### src/rtl/receive_synchronization_pkg.sv
// Shared definitions for the PCS receive synchronization stage.
// Holds the code-group width, the sync FSM state encoding, the reference
// idle code-groups (K28.5, D16.2) and the comma patterns.
package receive_synchronization_pkg;

    localparam int unsigned CG_WIDTH    = 10;
    localparam int unsigned COMMA_WIDTH = 7;
    localparam int unsigned GOOD_WIDTH  = 2;

    // 13 synchronization states, 4-bit encoding
    typedef enum logic [3:0] {
        ST_LOS  = 4'd0,
        ST_CD1  = 4'd1,
        ST_CD2  = 4'd2,
        ST_CD3  = 4'd3,
        ST_AS1  = 4'd4,
        ST_AS2  = 4'd5,
        ST_SA1  = 4'd6,
        ST_SA2  = 4'd7,
        ST_SA2A = 4'd8,
        ST_SA3  = 4'd9,
        ST_SA3A = 4'd10,
        ST_SA4  = 4'd11,
        ST_SA4A = 4'd12
    } sync_state_e;

    localparam logic [CG_WIDTH-1:0] K28_5_RDN = 10'b0011111010;
    localparam logic [CG_WIDTH-1:0] K28_5_RDP = 10'b1100000101;
    localparam logic [CG_WIDTH-1:0] D16_2_RDN = 10'b0110110101;
    localparam logic [CG_WIDTH-1:0] D16_2_RDP = 10'b1001000101;

    localparam logic [COMMA_WIDTH-1:0] COMMA_RDN = 7'b0011111;
    localparam logic [COMMA_WIDTH-1:0] COMMA_RDP = 7'b1100000;

    // True in the SYNC_ACQUIRED_* family, where sync_status is OK
    function automatic logic is_sync_state(input sync_state_e s);
        case (s)
            ST_SA1, ST_SA2, ST_SA2A, ST_SA3, ST_SA3A, ST_SA4, ST_SA4A: is_sync_state = 1'b1;
            default:                                                   is_sync_state = 1'b0;
        endcase
    endfunction

endpackage

### src/rtl/receive_synchronization_if.sv
// Code-group stream interface between the PMA/loopback source (master) and
// the synchronization stage (slave).
//   rx_code_group   : incoming code-group, bit 9 = bit a
//   signal_detect   : PMA signal present
//   sync_status     : 1 = synchronized
//   rx_even         : phase of the last accepted code-group
//   rx_code_group_o : code-group delayed one cycle
//   rx_cg_invalid   : rx_code_group_o is not a valid 8B/10B code-group
interface receive_synchronization_if;
    import receive_synchronization_pkg::*;

    logic [CG_WIDTH-1:0] rx_code_group;
    logic                signal_detect;
    logic                sync_status;
    logic                rx_even;
    logic [CG_WIDTH-1:0] rx_code_group_o;
    logic                rx_cg_invalid;

    modport master (
        output rx_code_group, signal_detect,
        input  sync_status, rx_even, rx_code_group_o, rx_cg_invalid
    );

    modport slave (
        input  rx_code_group, signal_detect,
        output sync_status, rx_even, rx_code_group_o, rx_cg_invalid
    );
endinterface

### src/rtl/receive_synchronization_cg_checker.sv
// Combinational 8B/10B code-group classifier, disparity-agnostic.
//   code_group_i : 10-bit code-group, bits [9:4] = abcdei, [3:0] = fghj
//   valid_c      : code-group is in the table for either running disparity
//   is_k_c       : code-group is one of the 12 K codes
//   comma_c      : bits [9:3] hold a comma pattern
module sync_cg_checker
    import receive_synchronization_pkg::*;
(
    input  logic [CG_WIDTH-1:0] code_group_i,
    output logic                valid_c,
    output logic                is_k_c,
    output logic                comma_c
);

    logic [5:0] s6;
    logic [3:0] f4;
    logic       ok6_n, ok6_p, flip6, x_ab, x_cd;
    logic       d4_n, d4_p, p7_n, p7_p, a7_n, a7_p;
    logic       four_ok_n, four_ok_p, data_n, data_p;

    assign s6 = code_group_i[9:4];
    assign f4 = code_group_i[3:0];

    // 5b/6b sub-block: which disparity column it belongs to, whether it flips
    // disparity, and whether x selects the alternate D.x.7 encoding
    always_comb begin
        ok6_n = 1'b0;
        ok6_p = 1'b0;
        flip6 = 1'b0;
        x_ab  = 1'b0;
        x_cd  = 1'b0;
        case (s6)
            6'b110001, 6'b101001, 6'b011001, 6'b100101, 6'b010101, 6'b001101,
            6'b110010, 6'b101010, 6'b011010, 6'b100110, 6'b010110, 6'b001110: begin
                ok6_n = 1'b1;
                ok6_p = 1'b1;
            end
            6'b110100, 6'b101100, 6'b011100: begin
                ok6_n = 1'b1;
                ok6_p = 1'b1;
                x_cd  = 1'b1;
            end
            6'b100011, 6'b010011, 6'b001011: begin
                ok6_n = 1'b1;
                ok6_p = 1'b1;
                x_ab  = 1'b1;
            end
            6'b111000: ok6_n = 1'b1;
            6'b000111: ok6_p = 1'b1;
            6'b100111, 6'b011101, 6'b101101, 6'b110101, 6'b111001, 6'b010111, 6'b011011,
            6'b111010, 6'b110011, 6'b110110, 6'b101110, 6'b011110, 6'b101011: begin
                ok6_n = 1'b1;
                flip6 = 1'b1;
            end
            6'b011000, 6'b100010, 6'b010010, 6'b001010, 6'b000110, 6'b101000, 6'b100100,
            6'b000101, 6'b001100, 6'b001001, 6'b010001, 6'b100001, 6'b010100: begin
                ok6_p = 1'b1;
                flip6 = 1'b1;
            end
            default: ;
        endcase
    end

    // 3b/4b sub-block: data columns, primary and alternate .7 encodings
    always_comb begin
        d4_n = 1'b0;
        d4_p = 1'b0;
        p7_n = 1'b0;
        p7_p = 1'b0;
        a7_n = 1'b0;
        a7_p = 1'b0;
        case (f4)
            4'b1011: d4_n = 1'b1;
            4'b0100: d4_p = 1'b1;
            4'b1001, 4'b0101, 4'b1010, 4'b0110: begin
                d4_n = 1'b1;
                d4_p = 1'b1;
            end
            4'b1100: d4_n = 1'b1;
            4'b0011: d4_p = 1'b1;
            4'b1101: d4_n = 1'b1;
            4'b0010: d4_p = 1'b1;
            4'b1110: p7_n = 1'b1;
            4'b0001: p7_p = 1'b1;
            4'b0111: a7_n = 1'b1;
            4'b1000: a7_p = 1'b1;
            default: ;
        endcase
    end

    // A7 replaces P7 only for x=17/18/20 at RD- and x=11/13/14 at RD+
    assign four_ok_n = d4_n | (p7_n & ~x_ab) | (a7_n & x_ab);
    assign four_ok_p = d4_p | (p7_p & ~x_cd) | (a7_p & x_cd);

    // Try both starting disparities; the 4b column follows the 6b outcome
    assign data_n = ok6_n & (flip6 ? four_ok_p : four_ok_n);
    assign data_p = ok6_p & (flip6 ? four_ok_n : four_ok_p);

    // 12 K codes; each RD+ form is the bitwise complement of its RD- form
    always_comb begin
        is_k_c = 1'b0;
        case (code_group_i)
            10'b0011110100, 10'b1100001011,
            10'b0011111001, 10'b1100000110,
            10'b0011110101, 10'b1100001010,
            10'b0011110011, 10'b1100001100,
            10'b0011110010, 10'b1100001101,
            10'b0011111010, 10'b1100000101,
            10'b0011110110, 10'b1100001001,
            10'b0011111000, 10'b1100000111,
            10'b1110101000, 10'b0001010111,
            10'b1101101000, 10'b0010010111,
            10'b1011101000, 10'b0100010111,
            10'b0111101000, 10'b1000010111: is_k_c = 1'b1;
            default:                        is_k_c = 1'b0;
        endcase
    end

    assign valid_c = data_n | data_p | is_k_c;
    assign comma_c = (code_group_i[9:3] == COMMA_RDN) || (code_group_i[9:3] == COMMA_RDP);

endmodule

### src/rtl/receive_synchronization.sv
// PCS receive code-group synchronization (Clause 36 sync state machine).
//   gtx_clk       : one code-group per rising edge
//   mr_main_reset : asynchronous, active-high reset
//   rx_if         : slave side of the code-group stream interface
module receive_synchronization
    import receive_synchronization_pkg::*;
(
    input  logic                      gtx_clk,
    input  logic                      mr_main_reset,
    receive_synchronization_if.slave  rx_if
);

    sync_state_e           state_q, state_d;
    logic                  rx_even_q, rx_even_d;
    logic [GOOD_WIDTH-1:0] good_cgs_q, good_cgs_d;
    logic                  sync_status_q, sync_status_d;
    logic [CG_WIDTH-1:0]   rx_cg_q;
    logic                  rx_cg_invalid_q;

    logic valid, is_k, comma, data, cgbad;

    sync_cg_checker u_checker (
        .code_group_i (rx_if.rx_code_group),
        .valid_c      (valid),
        .is_k_c       (is_k),
        .comma_c      (comma)
    );

    assign data  = valid & ~is_k;
    // A comma arriving while the previous group was even would sit at an odd position
    assign cgbad = ~valid | (comma & rx_even_q);

    // State register and output registers
    always_ff @(posedge gtx_clk or posedge mr_main_reset) begin
        if (mr_main_reset) begin
            state_q         <= ST_LOS;
            rx_even_q       <= 1'b0;
            good_cgs_q      <= '0;
            sync_status_q   <= 1'b0;
            rx_cg_q         <= '0;
            rx_cg_invalid_q <= 1'b0;
        end else begin
            state_q         <= state_d;
            rx_even_q       <= rx_even_d;
            good_cgs_q      <= good_cgs_d;
            sync_status_q   <= sync_status_d;
            rx_cg_q         <= rx_if.rx_code_group;
            rx_cg_invalid_q <= ~valid;
        end
    end

    // Next state plus entry actions of the destination state
    always_comb begin
        state_d       = state_q;
        rx_even_d     = ~rx_even_q;
        good_cgs_d    = good_cgs_q;
        sync_status_d = 1'b0;

        case (state_q)
            ST_LOS:  if (comma) state_d = ST_CD1;
            ST_CD1:  state_d = data ? ST_AS1 : ST_LOS;
            ST_CD2:  state_d = data ? ST_AS2 : ST_LOS;
            ST_CD3:  state_d = data ? ST_SA1 : ST_LOS;
            ST_AS1: begin
                if (cgbad)                    state_d = ST_LOS;
                else if (comma && !rx_even_q) state_d = ST_CD2;
            end
            ST_AS2: begin
                if (cgbad)                    state_d = ST_LOS;
                else if (comma && !rx_even_q) state_d = ST_CD3;
            end
            ST_SA1:  if (cgbad) state_d = ST_SA2;
            ST_SA2:  state_d = cgbad ? ST_SA3 : ST_SA2A;
            ST_SA3:  state_d = cgbad ? ST_SA4 : ST_SA3A;
            ST_SA4:  state_d = cgbad ? ST_LOS : ST_SA4A;
            ST_SA2A: begin
                if (cgbad)                     state_d = ST_SA3;
                else if (good_cgs_q == 2'd3)   state_d = ST_SA1;
            end
            ST_SA3A: begin
                if (cgbad)                     state_d = ST_SA4;
                else if (good_cgs_q == 2'd3)   state_d = ST_SA2;
            end
            ST_SA4A: begin
                if (cgbad)                     state_d = ST_LOS;
                else if (good_cgs_q == 2'd3)   state_d = ST_SA3;
            end
            default: state_d = ST_LOS;
        endcase

        // Loss of signal overrides every other transition
        if (!rx_if.signal_detect) state_d = ST_LOS;

        // Comma detection re-aligns to even; every other state toggles phase
        case (state_d)
            ST_CD1, ST_CD2, ST_CD3: rx_even_d = 1'b1;
            default:                rx_even_d = ~rx_even_q;
        endcase

        case (state_d)
            ST_SA2, ST_SA3, ST_SA4:    good_cgs_d = '0;
            ST_SA2A, ST_SA3A, ST_SA4A: good_cgs_d = good_cgs_q + 2'd1;
            default:                   good_cgs_d = good_cgs_q;
        endcase

        sync_status_d = is_sync_state(state_d);
    end

    assign rx_if.sync_status     = sync_status_q;
    assign rx_if.rx_even         = rx_even_q;
    assign rx_if.rx_code_group_o = rx_cg_q;
    assign rx_if.rx_cg_invalid   = rx_cg_invalid_q;

endmodule

### src/flat_wrapper.sv
// flat-port wrapper written by rule: the top's interface ports become plain ports
module receive_synchronization_flat import receive_synchronization_pkg::*;
  (gtx_clk, mr_main_reset, rx_if_rx_code_group, rx_if_signal_detect, rx_if_sync_status, rx_if_rx_even, rx_if_rx_code_group_o, rx_if_rx_cg_invalid);
  receive_synchronization_if rx_if_i ();
  input  logic gtx_clk;
  input  logic mr_main_reset;
  input wire logic [$bits(rx_if_i.rx_code_group)-1:0] rx_if_rx_code_group;
  input wire logic [$bits(rx_if_i.signal_detect)-1:0] rx_if_signal_detect;
  output wire logic [$bits(rx_if_i.sync_status)-1:0] rx_if_sync_status;
  output wire logic [$bits(rx_if_i.rx_even)-1:0] rx_if_rx_even;
  output wire logic [$bits(rx_if_i.rx_code_group_o)-1:0] rx_if_rx_code_group_o;
  output wire logic [$bits(rx_if_i.rx_cg_invalid)-1:0] rx_if_rx_cg_invalid;
  assign rx_if_i.rx_code_group = rx_if_rx_code_group;
  assign rx_if_i.signal_detect = rx_if_signal_detect;
  assign rx_if_sync_status = rx_if_i.sync_status;
  assign rx_if_rx_even = rx_if_i.rx_even;
  assign rx_if_rx_code_group_o = rx_if_i.rx_code_group_o;
  assign rx_if_rx_cg_invalid = rx_if_i.rx_cg_invalid;
  receive_synchronization u_core (.gtx_clk(gtx_clk), .mr_main_reset(mr_main_reset), .rx_if(rx_if_i));
endmodule
### config.mk
export PLATFORM = ihp-sg13g2
export DESIGN_NAME = receive_synchronization_flat
export DESIGN_NICKNAME = d
export VERILOG_FILES = /design/src/rtl/receive_synchronization_pkg.sv /design/src/rtl/receive_synchronization_if.sv /design/src/rtl/receive_synchronization_cg_checker.sv /design/src/rtl/receive_synchronization.sv /design/src/flat_wrapper.sv
export SDC_FILE = /design/constraint.sdc
export NUM_CORES = 1
export LEC_CHECK = 0
export BUFFER_PORTS_ARGS = -buffer_cell sg13g2_buf_2
export CORE_MARGIN = 25
export CORE_UTILIZATION = 55
export DETAILED_ROUTE_END_ITERATION = 10
export GPL_TIMING_DRIVEN = 0
export PLACE_DENSITY = 0.77
export SETUP_SLACK_MARGIN = 0.2
export SLEW_MARGIN = 25
export SYNTH_ARGS = -nofsm -noshare
export SYNTH_HDL_FRONTEND = slang
export SYNTH_HIERARCHICAL = 1
export SYNTH_SLANG_ARGS = --single-unit
### constraint.sdc
create_clock -name gtx_clk -period 5.9 [get_ports gtx_clk]
set_input_delay 1.18 -clock gtx_clk [delete_from_list [all_inputs] [get_ports gtx_clk]]
set_output_delay 1.18 -clock gtx_clk [all_outputs]
set_load 0.05 [all_outputs]
==> results.cfg <==
[logic_synthesis]
synth-compound-area-share = 0.181
muxShareOfSynthArea = 0.0310
yosys.area_share.simple = 0.347
yosysTopAreaCellShare = 0.318
ys_warn_count = 5
ys_seq_elements = 19
seq_area_frac_synth = 0.318
synth.avg_cell_area_sq_um = 13.8
synthXorXnorAreaFrac = 0.0248
synth_cells = 212
yosys-top-cells-area = dfrbpq_1 (32%), o21ai_1 (7.7%), buf_8 (5.6%)
synth_area_sq_mm = 0.00293
synth_top_cell_by_area = dfrbpq_1
yosys.cell_types.count = 36
synth_comb_area_leader = simple AND/OR/NAND/NOR gates
synth_most_common_cell = o21ai_1
synth_commonest_cells = o21ai_1 (25), dfrbpq_1 (19), nor2_1 (18)
synth_ff_type = dfrbpq_1
syn-num-nets = 225

[route]
drc = 0
metal2_length_mm = 2.91
wl_mm = 5.97
metal4WireLength_um = 257
metal3_length_mm = 2.80
vias = 1699
vias_per_cell = 6.64
postRouteAntennaNets = 0
drtIter0Drc = 200
drt_first_pass_iters = 4
routedWlPerCell_um = 23.3

[timing]
tns_ps = 0
period_needed_ps = 3560
finalCritPeriodShare = 0.603
slew_viol_final = 0
worstMarginPinSlew_ps = 323
setup_viol = 0
hold_violations = 0
rsz0062_at_grt = false
finalClockSkew_ps = 0.724
slew_headroom = 0.871
drv_fanout = 0
fin_ws_ps = 2340
max_freq_ghz = 0.281

[power_and_ir_drop]
power.leakage_nw = 119
power_density_mw_per_mm2 = 100
ir_drop_mv = 0.944
power_mw = 0.333

[setup_path]
critPathArrivalTime_ps = 3600
ff2ff_setup_slack_ps = 4380
reg2regPathDepth = 8
crit_path_end_kind = register
cp_data_required_time_ps = 5940
crit_type = in2reg
cp_max_fo = 8
startpoint_type = input pin
r2r_end = u_core/good_cgs_q[1]
r2r_start = u_core/state_q[0]

[global_route]
antenna_found_initial = 0
grt_max_degree = 9
track_usage = 0.0553
overflow = 0
grt_pass1_wl_mm = 9.97
grt_pass1_vias = 1619

[clock_tree]
cts_tree = built
ctsLongestPathBuffers = 2
clockRootBuffer = buf_4
cts_hold_buffers = 0
path_clk_slew_ps = 40
htree_levels = 2
clkSinkCount = 19
cts_resized = 0
clk_latency_ps = 180
postCtsSetupRepairBufs = 0
cts_buffers = 5

[finish]
finish.utilization = 0.675
diodes = 0
nFillCells = 260
drive_gt1_frac = 0.215
final_nets = 270
areaGrowthSynthToFinish_pct = 13.6

[hold_path]
worst_hold_path_type = reg2reg
holdPathEnd = u_core/good_cgs_q[1]
hp-start = u_core/good_cgs_q[1]
hold_depth = 2

[die]
fp.dieW_um = 123
core-area_sq_mm = 0.00493
rows = 18
io_pins = 26
dieArea_sq_mm = 0.0151
die_y_um = 123
start_util = 0.594
tapCellCount = 0

[status]
status = complete, no violations

[place]
place_ws_ps = 2210
hpwl_mm = 4.80
io_buffers = 25
gp_congestion = 0.555

[run]
max-cap-violations = 0
worst max path at each step:
stage,to,from,slack (ps),cells after the start
6_report,u_core/good_cgs_q[1],rx_if_rx_code_group[5],2340,19
2_1_floorplan,u_core/good_cgs_q[1],rx_if_rx_code_group[8],2850,15
3_5_place_dp,u_core/good_cgs_q[1],rx_if_rx_code_group[5],2210,19
5_1_grt,u_core/good_cgs_q[1],rx_if_rx_code_group[5],2150,19
4_1_cts,u_core/good_cgs_q[1],rx_if_rx_code_group[5],2380,19
3_3_place_gp,u_core/good_cgs_q[1],rx_if_rx_code_group[5],2600,17
per-stage QoR:
stage | area [sq um] | hold slack, ps | std cells
6_report | 3330 | 350 | 256
5_1_grt | 3330 | 378 | 256
4_1_cts | 3330 | 352 | 256
3_5_place_dp | 3250 | 340 | 250
3_3_place_gp | 3160 | 323 | 237
2_1_floorplan | 2930 | 305 | 212
registers in the layout, indices dropped and copies added (netlist names):
signal,flops
u_core/rx_if.rx_cg_invalid,1
u_core/rx_if.sync_status,1
u_core/rx_if.rx_even,1
u_core/state_q,4
u_core/good_cgs_q,2
u_core/rx_if.rx_code_group_o,10
placed cells by master (no fill, tap or decap), drive strengths merged:
| master | n |
|---|---|
| o21ai | 25 |
| dfrbpq | 19 |
| a21o | 2 |
| nand3 | 6 |
| xor2 | 2 |
| or3 | 4 |
| buf | 56 |
| nand2b | 6 |
| nand4 | 5 |
| and3 | 2 |
| nor2b | 6 |
| nor2 | 21 |
| nand3b | 1 |
| a221oi | 6 |
| nor4 | 8 |
| or4 | 1 |
| xnor2 | 3 |
| and4 | 2 |
| mux2 | 5 |
| nand2 | 17 |
| or2 | 5 |
| a21oi | 14 |
| nor3 | 9 |
| a22oi | 6 |
| inv | 12 |
| and2 | 13 |
area by class of cell:
| type | instances | area (sq um) | share of cell area |
|---|---|---|---|
| buffer | 13 | 227 | 0.0682 |
| clock buffer | 5 | 72.6 | 0.0218 |
| clock inverter | 1 | 5.44 | 0.00164 |
| inverter | 11 | 59.9 | 0.0180 |
| multi-input combinational | 169 | 1710 | 0.514 |
| sequential | 19 | 931 | 0.280 |
| timing repair buffer | 38 | 321 | 0.0965 |
cell families (layout without fill, tap and decap cells):
kind of cell,count (synthesis),count (layout)
flip-flops,19,19
XOR/XNOR,5,5
multiplexers,5,5
buffers and inverters,24,68
AO/OA/AOI/OAI,53,53
AND/OR/NAND/NOR,106,106
power breakdown:
part,internal [mW],switching [mW]
Sequential,0.187,0.00729
Clock,0.0316,0.0268
Combinational,0.0321,0.0480
Total,0.251,0.0820
critical path, stage by stage:
cell      delay (ps)
buf_2             70
buf_8             70
buf_1            180
and2_1           150
buf_8             80
and2_2           110
nand3_1          130
nor3_2           120
o21ai_1           80
o21ai_1          150
nand2b_1         120
buf_8             80
buf_1            150
nor2b_2          170
nand2_1           70
nand3_1           50
nand4_1          290
or3_1            210
a221oi_1         140
per-layer routing:
metal | GRT usage | vias to the layer above | part of all wire
Metal3 | 0.0896 | 80 | 0.47
Metal4 | 0 | 0 | 0.043
Metal1 | - | 853 | -
Metal2 | 0.137 | 766 | 0.49
Metal5 | 0 | - | 0
Note: power is estimated with default switching activity, not from simulation.
